<file path="src/rtl/alu_sequencer.sv">
// alu_sequencer
//
// Sequences one operation at a time through an external 4-bit combinational
// ALU. A request is accepted on a valid/ready handshake, its operands and
// opcode are driven onto the ALU for SETTLE cycles, and then the ALU outputs
// are captured and offered on a response valid/ready channel.
//
// State table
//   state      | meaning
//   ST_IDLE    | waiting for a request; req_ready high (outside reset)
//   ST_SETTLE  | operands held on the ALU, settle_cnt counting down
//   ST_RESP    | captured result presented, waiting for rsp_ready
//
// Ports
//   clk, rst_n                      clock, async active-low reset
//   req_valid/req_ready             request handshake
//   req_a, req_b, req_op            request operands and opcode
//   alu_a, alu_b, alu_op            registered drive to the ALU
//   alu_result/overflow/zero        ALU outputs
//   rsp_valid/rsp_ready             response handshake
//   rsp_result/overflow/zero/op     captured response
//   busy                            high whenever not idle
//   op_count                        completed responses, modulo 256
module alu_sequencer #(
    parameter int WIDTH  = 4,
    parameter int SETTLE = 2
) (
    input  logic             clk,
    input  logic             rst_n,
    input  logic             req_valid,
    output logic             req_ready,
    input  logic [WIDTH-1:0] req_a,
    input  logic [WIDTH-1:0] req_b,
    input  logic [1:0]       req_op,
    output logic [WIDTH-1:0] alu_a,
    output logic [WIDTH-1:0] alu_b,
    output logic [1:0]       alu_op,
    input  logic [WIDTH-1:0] alu_result,
    input  logic             alu_overflow,
    input  logic             alu_zero,
    output logic             rsp_valid,
    input  logic             rsp_ready,
    output logic [WIDTH-1:0] rsp_result,
    output logic             rsp_overflow,
    output logic             rsp_zero,
    output logic [1:0]       rsp_op,
    output logic             busy,
    output logic [7:0]       op_count
);

    typedef enum logic [1:0] {
        ST_IDLE   = 2'd0,
        ST_SETTLE = 2'd1,
        ST_RESP   = 2'd2
    } state_t;

    localparam logic [3:0] SETTLE_LOAD = 4'(SETTLE);

    state_t     state;
    state_t     state_nxt;
    logic [3:0] settle_cnt;
    logic       accept;
    logic       capture;
    logic       rsp_done;

    always_ff @(posedge clk or negedge rst_n) begin
        if (!rst_n) begin
            state <= ST_IDLE;
        end else begin
            state <= state_nxt;
        end
    end

    always_comb begin
        state_nxt = state;
        accept    = 1'b0;
        capture   = 1'b0;
        rsp_done  = 1'b0;
        case (state)
            ST_IDLE: begin
                if (req_valid) begin
                    accept    = 1'b1;
                    state_nxt = ST_SETTLE;
                end
            end
            ST_SETTLE: begin
                if (settle_cnt == 4'd1) begin
                    capture   = 1'b1;
                    state_nxt = ST_RESP;
                end
            end
            ST_RESP: begin
                if (rsp_ready) begin
                    rsp_done  = 1'b1;
                    state_nxt = ST_IDLE;
                end
            end
            default: state_nxt = ST_IDLE;
        endcase
    end

    // Operands, response registers and the settle timer. alu_* and rsp_*
    // deliberately keep their last values after the transaction completes.
    always_ff @(posedge clk or negedge rst_n) begin
        if (!rst_n) begin
            settle_cnt   <= 4'd0;
            alu_a        <= '0;
            alu_b        <= '0;
            alu_op       <= 2'd0;
            rsp_valid    <= 1'b0;
            rsp_result   <= '0;
            rsp_overflow <= 1'b0;
            rsp_zero     <= 1'b0;
            rsp_op       <= 2'd0;
            op_count     <= 8'd0;
        end else begin
            if (accept) begin
                alu_a      <= req_a;
                alu_b      <= req_b;
                alu_op     <= req_op;
                settle_cnt <= SETTLE_LOAD;
            end else if (state == ST_SETTLE && settle_cnt != 4'd0) begin
                settle_cnt <= settle_cnt - 4'd1;
            end
            if (capture) begin
                rsp_valid    <= 1'b1;
                rsp_result   <= alu_result;
                rsp_overflow <= alu_overflow;
                rsp_zero     <= alu_zero;
                rsp_op       <= alu_op;
            end else if (rsp_done) begin
                rsp_valid <= 1'b0;
                op_count  <= op_count + 8'd1;
            end
        end
    end

    // Gated by rst_n so the requester never sees ready while held in reset.
    assign req_ready = (state == ST_IDLE) && rst_n;
    assign busy      = (state != ST_IDLE);

endmodule
</file>
<file path="config.mk">
export PLATFORM = ihp-sg13g2
export DESIGN_NAME = alu_sequencer
export DESIGN_NICKNAME = d
export VERILOG_FILES = /design/src/rtl/alu_sequencer.sv
export SDC_FILE = /design/constraint.sdc
export NUM_CORES = 1
export LEC_CHECK = 0
export ABC_AREA = 1
export BUFFER_PORTS_ARGS = -buffer_cell sg13g2_buf_2
export CELL_PAD_IN_SITES_DETAIL_PLACEMENT = 0
export CELL_PAD_IN_SITES_GLOBAL_PLACEMENT = 1
export CORE_MARGIN = 22
export CORE_UTILIZATION = 43
export DETAILED_ROUTE_END_ITERATION = 10
export HOLD_SLACK_MARGIN = 0.03
export PLACE_DENSITY = 0.82
export SLEW_MARGIN = 20
export SYNTH_ARGS = -nofsm -noshare
export SYNTH_HDL_FRONTEND = slang
export SYNTH_SLANG_ARGS = --single-unit
</file>
<file path="constraint.sdc">
create_clock -name clk -period 2.3 [get_ports clk]
set_clock_uncertainty 0.1 [all_clocks]
set_input_delay 0.115 -clock clk [delete_from_list [all_inputs] [get_ports clk]]
set_output_delay 0.115 -clock clk [all_outputs]
set_load 0.01 [all_outputs]
</file>
* Word-level counts from Yosys, hierarchy flattened
Cells that the tools add are included.
Word-level totals: register bits after elaboration 33, output and inout port bits 29, input port bits 20
Cells by class: reductions and logical operators 9, bitwise logic cells 1, mux-type cells 14, $add $sub $neg 2, equality and inequality tests 6
Operators by type and width (count):
- $add A8 B1 Y8 const B | 1
- $mux W1 | 8
- $mux W4 | 2
- $mux W2 | 3
- $ne A2 B2 Y1 const B | 3
- $pmux W2 S3 | 1
- $reduce_bool A2 Y1 | 3
- $eq A4 B1 Y1 const B | 1
- $reduce_bool A4 Y1 | 1
- $sub A4 B1 Y4 const B | 1
- $reduce_and A3 Y1 | 1
- $eq A2 B1 Y1 const B | 1
- $eq A2 B2 Y1 const B | 1
- $logic_and A1 B1 Y1 | 2
- $logic_not A2 Y1 | 1
- $reduce_and A2 Y1 | 1
- $not A1 Y1 | 1

* Logic depth before layout (Yosys ltp)
Gate-level depths: netlist of run 1.
word-level depth 5, gate-level depth with buffers 7, gate-level depth less buffers 7

* Worst setup path after synthesis of run 1
Ideal clock, no wire load.
path type reg-to-reg, start point register settle_cnt[2], end point register rsp_op[0], library setup time 0.127 ns, cell stages (with the launch flop) 5, required time 2.073 ns, arrival time 0.667 ns, period minus slack after synthesis 0.894 ns, buffers on the path 1, setup slack 1.406 ns, cell sequence dfrbpq_1 -> nor4_2 -> nand2_2 -> buf_4 -> o21ai_1
Between the ends: word-level cells in the longest chain between the ends 3
RTL lines:
- start: declaration | RTL line 61 | logic [3:0] settle_cnt;
- start signal: assignment | RTL line 123 | settle_cnt <= settle_cnt - 4'd1;
- $eq A4 B1 Y1 | RTL line 87 | if (settle_cnt == 4'd1) begin
- $mux W1 | RTL line 87
- $mux W1 | RTL line 79 | case (state)
- end signal: assignment | RTL line 130 | rsp_op <= alu_op;
- end: declaration | RTL line 46 | output logic [1:0] rsp_op,
Every way passes these cells. A chain may end at the register's enable or synchronous reset.

* Final worst setup path of run 1
start point register settle_cnt[2], end point register rsp_overflow
Between the ends: word-level cells in the longest chain between the ends 3
RTL lines:
- $eq A4 B1 Y1 | RTL line 87
- $mux W1 | RTL line 87
- $mux W1 | RTL line 79
- end signal: assignment | RTL line 128 | rsp_overflow <= alu_overflow;
- end: declaration | RTL line 44 | output logic rsp_overflow,
Every way passes these cells.

==> metrics.txt, run 1 <==
outcome=finished clean; setup fix buffers added after clock tree synthesis=0; Worst-Skew Late Latency=220 ps; share of layout cells above drive strength 1=31.8%; Seq cells post-synth=33; sequential power share=59.1%; final hold slack=186 ps; antenna cell count=0; DP Wirelength=3.74 mm; most common cell after layout, fill and taps aside=sg13g2_buf_2; worst ir drop on vdd=4.80 mV; Core Area=5770 µm²; Achievable Freq=861 MHz; Sequential Area=1620 µm²; total internal power=1.48 mW; max-fanout violation count=0; number of hold violations in the final report=0; power density cells=568 nW/µm²; post-synthesis area per instance=20.1 µm²; number of antenna violations at the first check in global routing=0; post-route insts no fill=214; sequential area share after synthesis=64.4%; routability cong.=0.537; count of cell types in the netlist=21; transition at the pin with the smallest max-transition slack=233 ps; Clock Tree Root=sg13g2_buf_4; clock transition at the registers of the reported paths=40 ps; number of DRC violations after detailed-routing iteration 0=49; vias after detailed routing=1,097; worst reg2reg setup slack=1140 ps; largest net degree at the start of global routing=9; per-cell via count in the routed design=5.13; worst slack after detailed placement=1170 ps; core occupancy in the finished layout=59.7%; Filler Cell Count=301; first drt pass iteration count=4; nature of the critical path endpoint=register; part of the power in combinational logic=26.0%; Net Sw Power=0.480 mW; arrival time reported for the critical path endpoint=1150 ps; Detail Route Antenna Nets=0; number of instances in the placed design=180; Min Clock Period, post-route=1160 ps; Post-Route Setup TNS=0 ps; count of final max-slew check failures=0; Worst setup SP type=register; path category of the worst min-delay check=in2async; area of the multi-input gates=764 µm²; number of sinks driven by the clock tree=33; cell row count=20; first-pass GRT wire length=7.56 mm; Total Die Area=14,500 µm²; critical path type=reg2reg; detailed-route wire length per cell=23.6 µm; gate count of the mapped netlist=125; dominant cells by area after synthesis=sg13g2_dfrbpq_1 64%, sg13g2_mux2_1 5.8%, sg13g2_nand2_1 4.3%; required time reported for the critical path endpoint=2290 ps; area share of the largest cell type after synthesis=64.4%; crit path max fanout=8; area overhead of the layout relative to synthesis=37.2%; Post-Place Cell Area=2980 µm²; number of CTS-inserted buffers=9; vias in the first global route=1,131; number of buffers between clock root and the deepest sink=2; Sw Ratio=24.5%; yosys synthesis warning count=1; DRC=0; top library cells by usage in the layout, fill and taps aside=48 x sg13g2_buf_2, 33 x sg13g2_dfrbpq_1, 23 x sg13g2_inv_1, 18 x sg13g2_dlygate4sd3_1, 15 x sg13g2_nand2_1; IO buf count=48; TritonCTS clock tree=built; PnR worst setup slack=1140 ps; syn_nets=145; IO Count=49; total routing usage reported by global routing=5.05%; Power Total=1.96 mW; crit share post-route=50.5%; die extent in y=120 µm; final design area excluding fillers=3450 µm²; Top FF cell, synth=sg13g2_dfrbpq_1; Routed Wire Length=5.06 mm; hold bufs inserted after CTS=18; leakage power=169 nW; proportion of power drawn by the clock network=14.9%; CTS H-Tree Depth=3; overflow left after global routing=0; initial standard-cell utilization of the core=43.5%; die width=120 µm; number of nets at the end of the flow=229; remaining max-slew budget at the tightest pin=90.7%; quantity of gates resized following cts=0; count of endpoints failing setup in the final report=0; n_taps=0; number of violations of the max-capacitance limit=0; combined area of all synthesized cells=2510 µm²; setup repair after global routing missed its margin=false; largest area contributor in the netlist=sg13g2_dfrbpq_1
## layout make-up
class	instances	share of cell area (%)
Sequential cell	33	46.9
Timing Repair Buffer	75	23.1
Clock inverter	7	1.11
Multi-Input combinational cell	72	22.2
Inverter	18	2.95
Clock buffer	9	3.79
## metal layers
layer	wire [µm]	up-vias	global-route usage, %	part of all wire (%)
Metal1	-	609	-	-
Metal2	2640	478	13.1	52
Metal3	2370	10	7.81	47
Metal4	49	0	0	0.97
Metal5	0	-	0	0
## synthesized netlist by cell type (3+ instances only)
cell / instances
sg13g2_xnor2_1: 4
sg13g2_nand2_1: 15
sg13g2_nor2_1: 8
sg13g2_a21oi_1: 5
sg13g2_dfrbpq_1: 33
sg13g2_inv_1: 16
sg13g2_nand2_2: 3
sg13g2_o21ai_1: 12
sg13g2_nand3_1: 3
sg13g2_mux2_1: 8
## final timing paths
| check | depth (start not counted) | startpoint | endpoint |
|---|---|---|---|
| setup / recovery | 5 | settle_cnt[2] | rsp_overflow |
| hold / removal | 2 | rst_n | rsp_valid |
| setup reg to reg | 5 | settle_cnt[2] | rsp_overflow |
| hold reg to reg | 1 | op_count[7] | op_count[7] |
| max in group asynchronous | 4 | rst_n | alu_b[2] |
| min in group clk | 1 | op_count[7] | op_count[7] |
## power groups by stage
stage	logic, mW	registers (mW)	clock network [mW]
after CTS	0.521	1.16	0.300
after detailed placement	0.500	1.16	0
after global placement	0.488	1.16	0
after global routing	0.563	1.18	0.327
after floorplan	0.234	1.19	0
final	0.510	1.16	0.291
## critical path, stage by stage, from the launching register on
cell and delay, ps:
sg13g2_dfrbpq_1 210, sg13g2_nor4_2 190, sg13g2_nand2_2 140, sg13g2_buf_1 130, sg13g2_buf_1 150, sg13g2_o21ai_1 110
## sequential cells by signal, summed over array words and instances (netlist names), 2 cells and up
signal / cells
alu_op: 2
rsp_op: 2
state: 2
alu_a: 4
op_count: 8
settle_cnt: 4
alu_b: 4
rsp_result: 4
## logic make-up after synthesis
| kind of cell | share of synthesized area (%) |
|---|---|
| simple gates | 14.6 |
| xor+xnor | 3.47 |
| flops | 64.4 |
| buf+inv | 5.20 |
| compound gates | 6.57 |
| mux | 5.78 |
Power figures use the tool's default switching activity.
==> inputs of run 2 (changes only) <==
--- a/config.mk
+++ b/config.mk
@@ -10,10 +10,10 @@
 export CELL_PAD_IN_SITES_DETAIL_PLACEMENT = 0
 export CELL_PAD_IN_SITES_GLOBAL_PLACEMENT = 1
 export CORE_MARGIN = 22
-export CORE_UTILIZATION = 43
+export CORE_UTILIZATION = 40
 export DETAILED_ROUTE_END_ITERATION = 10
 export HOLD_SLACK_MARGIN = 0.03
-export PLACE_DENSITY = 0.82
+export PLACE_DENSITY = 0.77
 export SLEW_MARGIN = 20
 export SYNTH_ARGS = -nofsm -noshare
 export SYNTH_HDL_FRONTEND = slang
==> constraint.sdc (replaced) <==
create_clock -name clk -period 1.2 [get_ports clk]
set_clock_uncertainty 0.1 [all_clocks]
set_input_delay 0.06 -clock clk [delete_from_list [all_inputs] [get_ports clk]]
set_output_delay 0.06 -clock clk [all_outputs]
set_load 0.01 [all_outputs]
==> run 2 against run 1 <==
Sequential share of layout area shrank 0.46 points. Worst hold slack better by 1.4 ps. Clock power is 90% higher. Clock-buffer cell count stayed put. Wire length is 1.6% higher. Flip-flop and latch count stayed put. Critical path depth unchanged. Final cell count grew 1.4%. First-iteration DRC count decreased by 29%. Sequential power rose by 91%. Critical path type is now in2out. Largest power group unchanged. Highest routed layer unchanged.
==> metrics.txt, run 2 (same netlist as run 1, synthesis figures left out) <==
total routing usage reported by global routing=4.80%; Core Area=5950 µm²; nature of the critical path endpoint=primary output; number of hold violations in the final report=0; initial standard-cell utilization of the core=42.2%; vias after detailed routing=1,143; Largest Register=op_count; worst ir drop on vdd=3.69 mV; number of antenna violations at the first check in global routing=0; cell row count=20; detailed-route wire length per cell=23.7 µm; TritonCTS clock tree=built; Clock Tree Root=sg13g2_buf_4; crit share post-route=89.6%; path category of the worst min-delay check=reg2reg; number of DRC violations after detailed-routing iteration 0=35; Filler Cell Count=314; Worst-Skew Late Latency=220 ps; count of endpoints failing setup in the final report=0; most common cell after layout, fill and taps aside=sg13g2_buf_2; IO buf count=48; Routed Wire Length=5.14 mm; leakage power=179 nW; DRC=0; number of nets at the end of the flow=232; arrival time reported for the critical path endpoint=920 ps; per-cell via count in the routed design=5.27; final design area excluding fillers=3480 µm²; count of final max-slew check failures=0; area overhead of the layout relative to synthesis=38.6%; largest net degree at the start of global routing=9; Post-Route Setup TNS=0 ps; number of buffers between clock root and the deepest sink=2; transition at the pin with the smallest max-transition slack=223 ps; dominant delay contributor by cell family on the critical path=buffers and inverters; clock transition at the registers of the reported paths=40 ps; CTS H-Tree Depth=3; number of CTS-inserted buffers=9; Achievable Freq=930 MHz; critical path type=in2out; DP Wirelength=3.83 mm; number of violations of the max-capacitance limit=0; core occupancy in the finished layout=58.5%; first-pass GRT wire length=7.87 mm; delay of the slowest cell on the worst path=350 ps; setup fix buffers added after clock tree synthesis=0; n_taps=0; power density cells=1080 nW/µm²; vias in the first global route=1,200; IO Count=49; final hold slack=187 ps; routability cong.=0.549; first drt pass iteration count=4; top library cells by usage in the layout, fill and taps aside=50 x sg13g2_buf_2, 33 x sg13g2_dfrbpq_1, 23 x sg13g2_inv_1, 19 x sg13g2_dlygate4sd3_1, 15 x sg13g2_nand2_1; overflow left after global routing=0; Total Die Area=15,200 µm²; die extent in y=123 µm; Critical-path top delay cell=sg13g2_dlygate4sd3_1; Post-Place Cell Area=3000 µm²; crit path max fanout=8; Min Clock Period, post-route=1080 ps; max-fanout violation count=0; flip-flop count of the largest register, all copies and words added=8; antenna cell count=0; critical path, cell by cell=dlygate4sd3_1, buf_2, buf_2, nor2b_1, buf_2; most used cell along the critical path=sg13g2_buf_2; share of layout cells above drive strength 1=32.3%; die width=123 µm; required time reported for the critical path endpoint=1040 ps; Worst setup SP type=input pin; remaining max-slew budget at the tightest pin=91.1%; number of sinks driven by the clock tree=33; setup repair after global routing missed its margin=false; outcome=finished clean; Detail Route Antenna Nets=0; sum of buffers and inverters on the critical path=4
==> run 2: changes by cell type in the layout (fill, tap and decap cells not counted), sizes merged <==
cell	change
buf	+2
dlygate4sd3	+1
==> run 2: where the power goes <==
part	internal [mW]	switching, mW
registers	2.06	0.162
clock network	0.292	0.260
logic	0.484	0.490
total	2.84	0.912
==> run 2: worst reg2reg max path, stage delays in order (launching register included) <==
cell and delay (ps):
sg13g2_dfrbpq_1 210, sg13g2_nor4_2 180, sg13g2_nand2_2 120, sg13g2_buf_1 160, sg13g2_o21ai_1 100
==> run 2: final timing paths <==
path | from | end | slack, ps | depth (start not counted)
worst max-delay path | rst_n | req_ready | 120 | 5
worst max register to register | settle_cnt[2] | rsp_zero | 200 | 4
max in group asynchronous | rst_n | op_count[3] | 320 | 4
min in group asynchronous | rst_n | op_count[5] | 350 | 2
worst min register to register | op_count[7] | op_count[7] | 190 | 1
worst min-delay path | op_count[7] | op_count[7] | 190 | 1
==> run 2: routing by layer <==
metal	global-route usage (%)	part of all wire (%)	wire (µm)
Metal2	12.1	53	2730
Metal3	7.67	46	2390
Metal4	0	0.45	23
Metal5	0	0	0
==> run 2: repair_timing <==
action / in CTS / in global routing
hold buffers: 19 / 0
endpoints found under the hold margin: 26 / 0
gates resized for setup: 0 / 0
==> run 2: area by class of cell <==
cell class | instances | area, µm² | area share (%)
Multi-Input combinational cell | 72 | 764 | 21.9
Clock buffer | 9 | 131 | 3.75
Sequential cell | 33 | 1620 | 46.5
Timing Repair Buffer | 78 | 829 | 23.8
Inverter | 18 | 102 | 2.92
Clock inverter | 7 | 38.1 | 1.09
==> run 2: through the flow <==
step           worst slack (ps)  cells  power [mW]
6_report                    125    217        3.75
5_1_grt                    58.1    217        3.95
4_1_cts                     105    217        3.79
3_5_place_dp                216    182        3.18
3_3_place_gp                237    182        3.15
2_1_floorplan               306    125        2.73
==> inputs of run 3 (changes only) <==
--- a/config.mk
+++ b/config.mk
@@ -7,13 +7,12 @@
 export LEC_CHECK = 0
 export ABC_AREA = 1
 export BUFFER_PORTS_ARGS = -buffer_cell sg13g2_buf_2
-export CELL_PAD_IN_SITES_DETAIL_PLACEMENT = 0
-export CELL_PAD_IN_SITES_GLOBAL_PLACEMENT = 1
 export CORE_MARGIN = 22
-export CORE_UTILIZATION = 40
+export CORE_UTILIZATION = 44
 export DETAILED_ROUTE_END_ITERATION = 10
 export HOLD_SLACK_MARGIN = 0.03
-export PLACE_DENSITY = 0.77
+export PLACE_DENSITY = 0.69
+export RECOVER_POWER = 100
 export SLEW_MARGIN = 20
 export SYNTH_ARGS = -nofsm -noshare
 export SYNTH_HDL_FRONTEND = slang
==> run 3 against run 2 <==
Die area is 5.9% lower. Critical endpoint is now rsp_op[1]. Total power is 2.5% lower. Global-route usage is 0.32 points higher. Clock power is 1% higher. Sequential power hardly changed. Non-clock buffer count is 1 lower. Worst setup slack better by 33 ps. Via count is 6.1% lower. Largest cell class unchanged. Final cell count is 0.46% lower.
==> metrics.txt, run 3 (same netlist as run 1, synthesis figures left out) <==
number of hold violations in the final report=0; path category of the worst min-delay check=reg2reg; required time reported for the critical path endpoint=1190 ps; Worst Setup SP=settle_cnt[2]; delay of the slowest cell on the worst path=230 ps; overflow left after global routing=0; detailed-route wire length per cell=22.9 µm; IO Count=49; number of buffers between clock root and the deepest sink=2; clock transition at the registers of the reported paths=40 ps; leakage power=147 nW; WL Metal4=0 µm; Min Clock Period, post-route=1040 ps; crit share post-route=86.9%; Worst setup SP type=register; number of stages on the worst hold path=1; die extent in y=120 µm; first drt pass iteration count=4; worst slack after detailed placement=209 ps; DRC=0; count of endpoints failing setup in the final report=0; remaining max-slew budget at the tightest pin=90.6%; terminating pin of the worst hold path=op_count[7]; number of instances in the placed design=181; Routed Wire Length=4.94 mm; per-cell via count in the routed design=4.97; crit path max fanout=8; TritonCTS clock tree=built; post-route insts no fill=216; Achievable Freq=959 MHz; Post-Route Setup TNS=0 ps; number of DRC violations after detailed-routing iteration 0=34; Core Area=5410 µm²; terminus of the critical flop-to-flop path=rsp_op[1]; max-fanout violation count=0; initial standard-cell utilization of the core=46.4%; PnR worst setup slack=157 ps; power density cells=1080 nW/µm²; worst flop-to-flop path startpoint=settle_cnt[2]; CTS H-Tree Depth=3; Power Total=3.66 mW; n_taps=0; number of nets at the end of the flow=231; setup repair after global routing missed its margin=false; Critical-path top delay cell=sg13g2_nor4_1; IO buf count=48; Total Die Area=14,300 µm²; Metal2 layer wirelength in the final routing=2.94 mm; transition at the pin with the smallest max-transition slack=235 ps; quantity of gates resized following cts=0; top library cells by usage in the layout, fill and taps aside=38 x sg13g2_buf_1, 33 x sg13g2_dfrbpq_1, 24 x sg13g2_inv_1, 19 x sg13g2_dlygate4sd3_1, 19 x sg13g2_buf_2; number of violations of the max-capacitance limit=0; outcome=finished clean; worst ir drop on vdd=11.0 mV; nature of the critical path endpoint=register; routed wire length on Metal3=2.01 mm; cell row count=19; vias in the first global route=1,150; area overhead of the layout relative to synthesis=35.3%; die width=120 µm; hold bufs inserted after CTS=19; setup fix buffers added after clock tree synthesis=0; Clock Tree Root=sg13g2_buf_4; Detail Route Antenna Nets=0; critical path, cell by cell=nor4_1, nand2_2, buf_1, o21ai_1; routability cong.=0.528; DP Wirelength=3.83 mm; worst reg2reg setup slack=160 ps; vias after detailed routing=1,073; Largest Register=op_count; flip-flop count of the largest register, all copies and words added=8; critical path type=reg2reg; share of layout cells above drive strength 1=16.2%; first-pass GRT wire length=7.62 mm; worst reg2reg path depth=4; antenna cell count=0; number of CTS-inserted buffers=9; number of antenna violations at the first check in global routing=0; most common cell after layout, fill and taps aside=sg13g2_buf_1; total routing usage reported by global routing=5.12%; largest net degree at the start of global routing=9; count of final max-slew check failures=0; arrival time reported for the critical path endpoint=1030 ps; Worst-Skew Late Latency=220 ps; number of sinks driven by the clock tree=33; worst hold path startpoint=op_count[7]
run 3: worst max-delay path: cells and delay by family, from the launching register on:
family | cells | cell delay [ps]
and+or+nand+nor | 2 | 340
DFF | 1 | 200
buffers and inverters | 1 | 160
AOI/OAI and AO/OA | 1 | 110
run 3: report_power, final:
| part | internal, mW | switching, mW |
|---|---|---|
| Sequential | 2.06 | 0.149 |
| Clock | 0.292 | 0.268 |
| Combinational | 0.410 | 0.478 |
| Total | 2.76 | 0.894 |
run 3: worst max-delay path by stage:
stage	to	slack, ps	cells past startpoint
CTS	settle_cnt[2]	210	7
finish	rsp_op[1]	160	4
floorplan	rsp_op[0]	310	4
global placement	rsp_overflow	270	4
global route	rsp_result[1]	60	4
detailed placement	rsp_op[1]	210	4
run 3: final cells by class:
type                       count  area, µm²
multi-input combinational     72        738
clock inverter                 7       38.1
timing repair buffer          77        773
inverter                      18       99.8
sequential                    33       1620
clock buffer                   9        131
fill                         294       2020
run 3: metrics by stage:
| stage | utilization (%) | instance area (µm²) | hold slack [ps] |
|---|---|---|---|
| finish | 62.8 | 3400 | 179 |
| global route | 62.8 | 3400 | 203 |
| CTS | 64.2 | 3480 | 185 |
| detailed placement | 55.4 | 3000 | 116 |
| global placement | 55.4 | 3000 | 111 |
| floorplan | - | 2510 | 39.1 |
run 3: routing by layer:
layer / track usage (%) / vias to the layer above / part of all wire (%)
Metal1: - / 606 / -
Metal2: 14.1 / 467 / 59
Metal3: 7.31 / 0 / 41
Metal4: 0 / 0 / 0
Metal5: 0 / - / 0
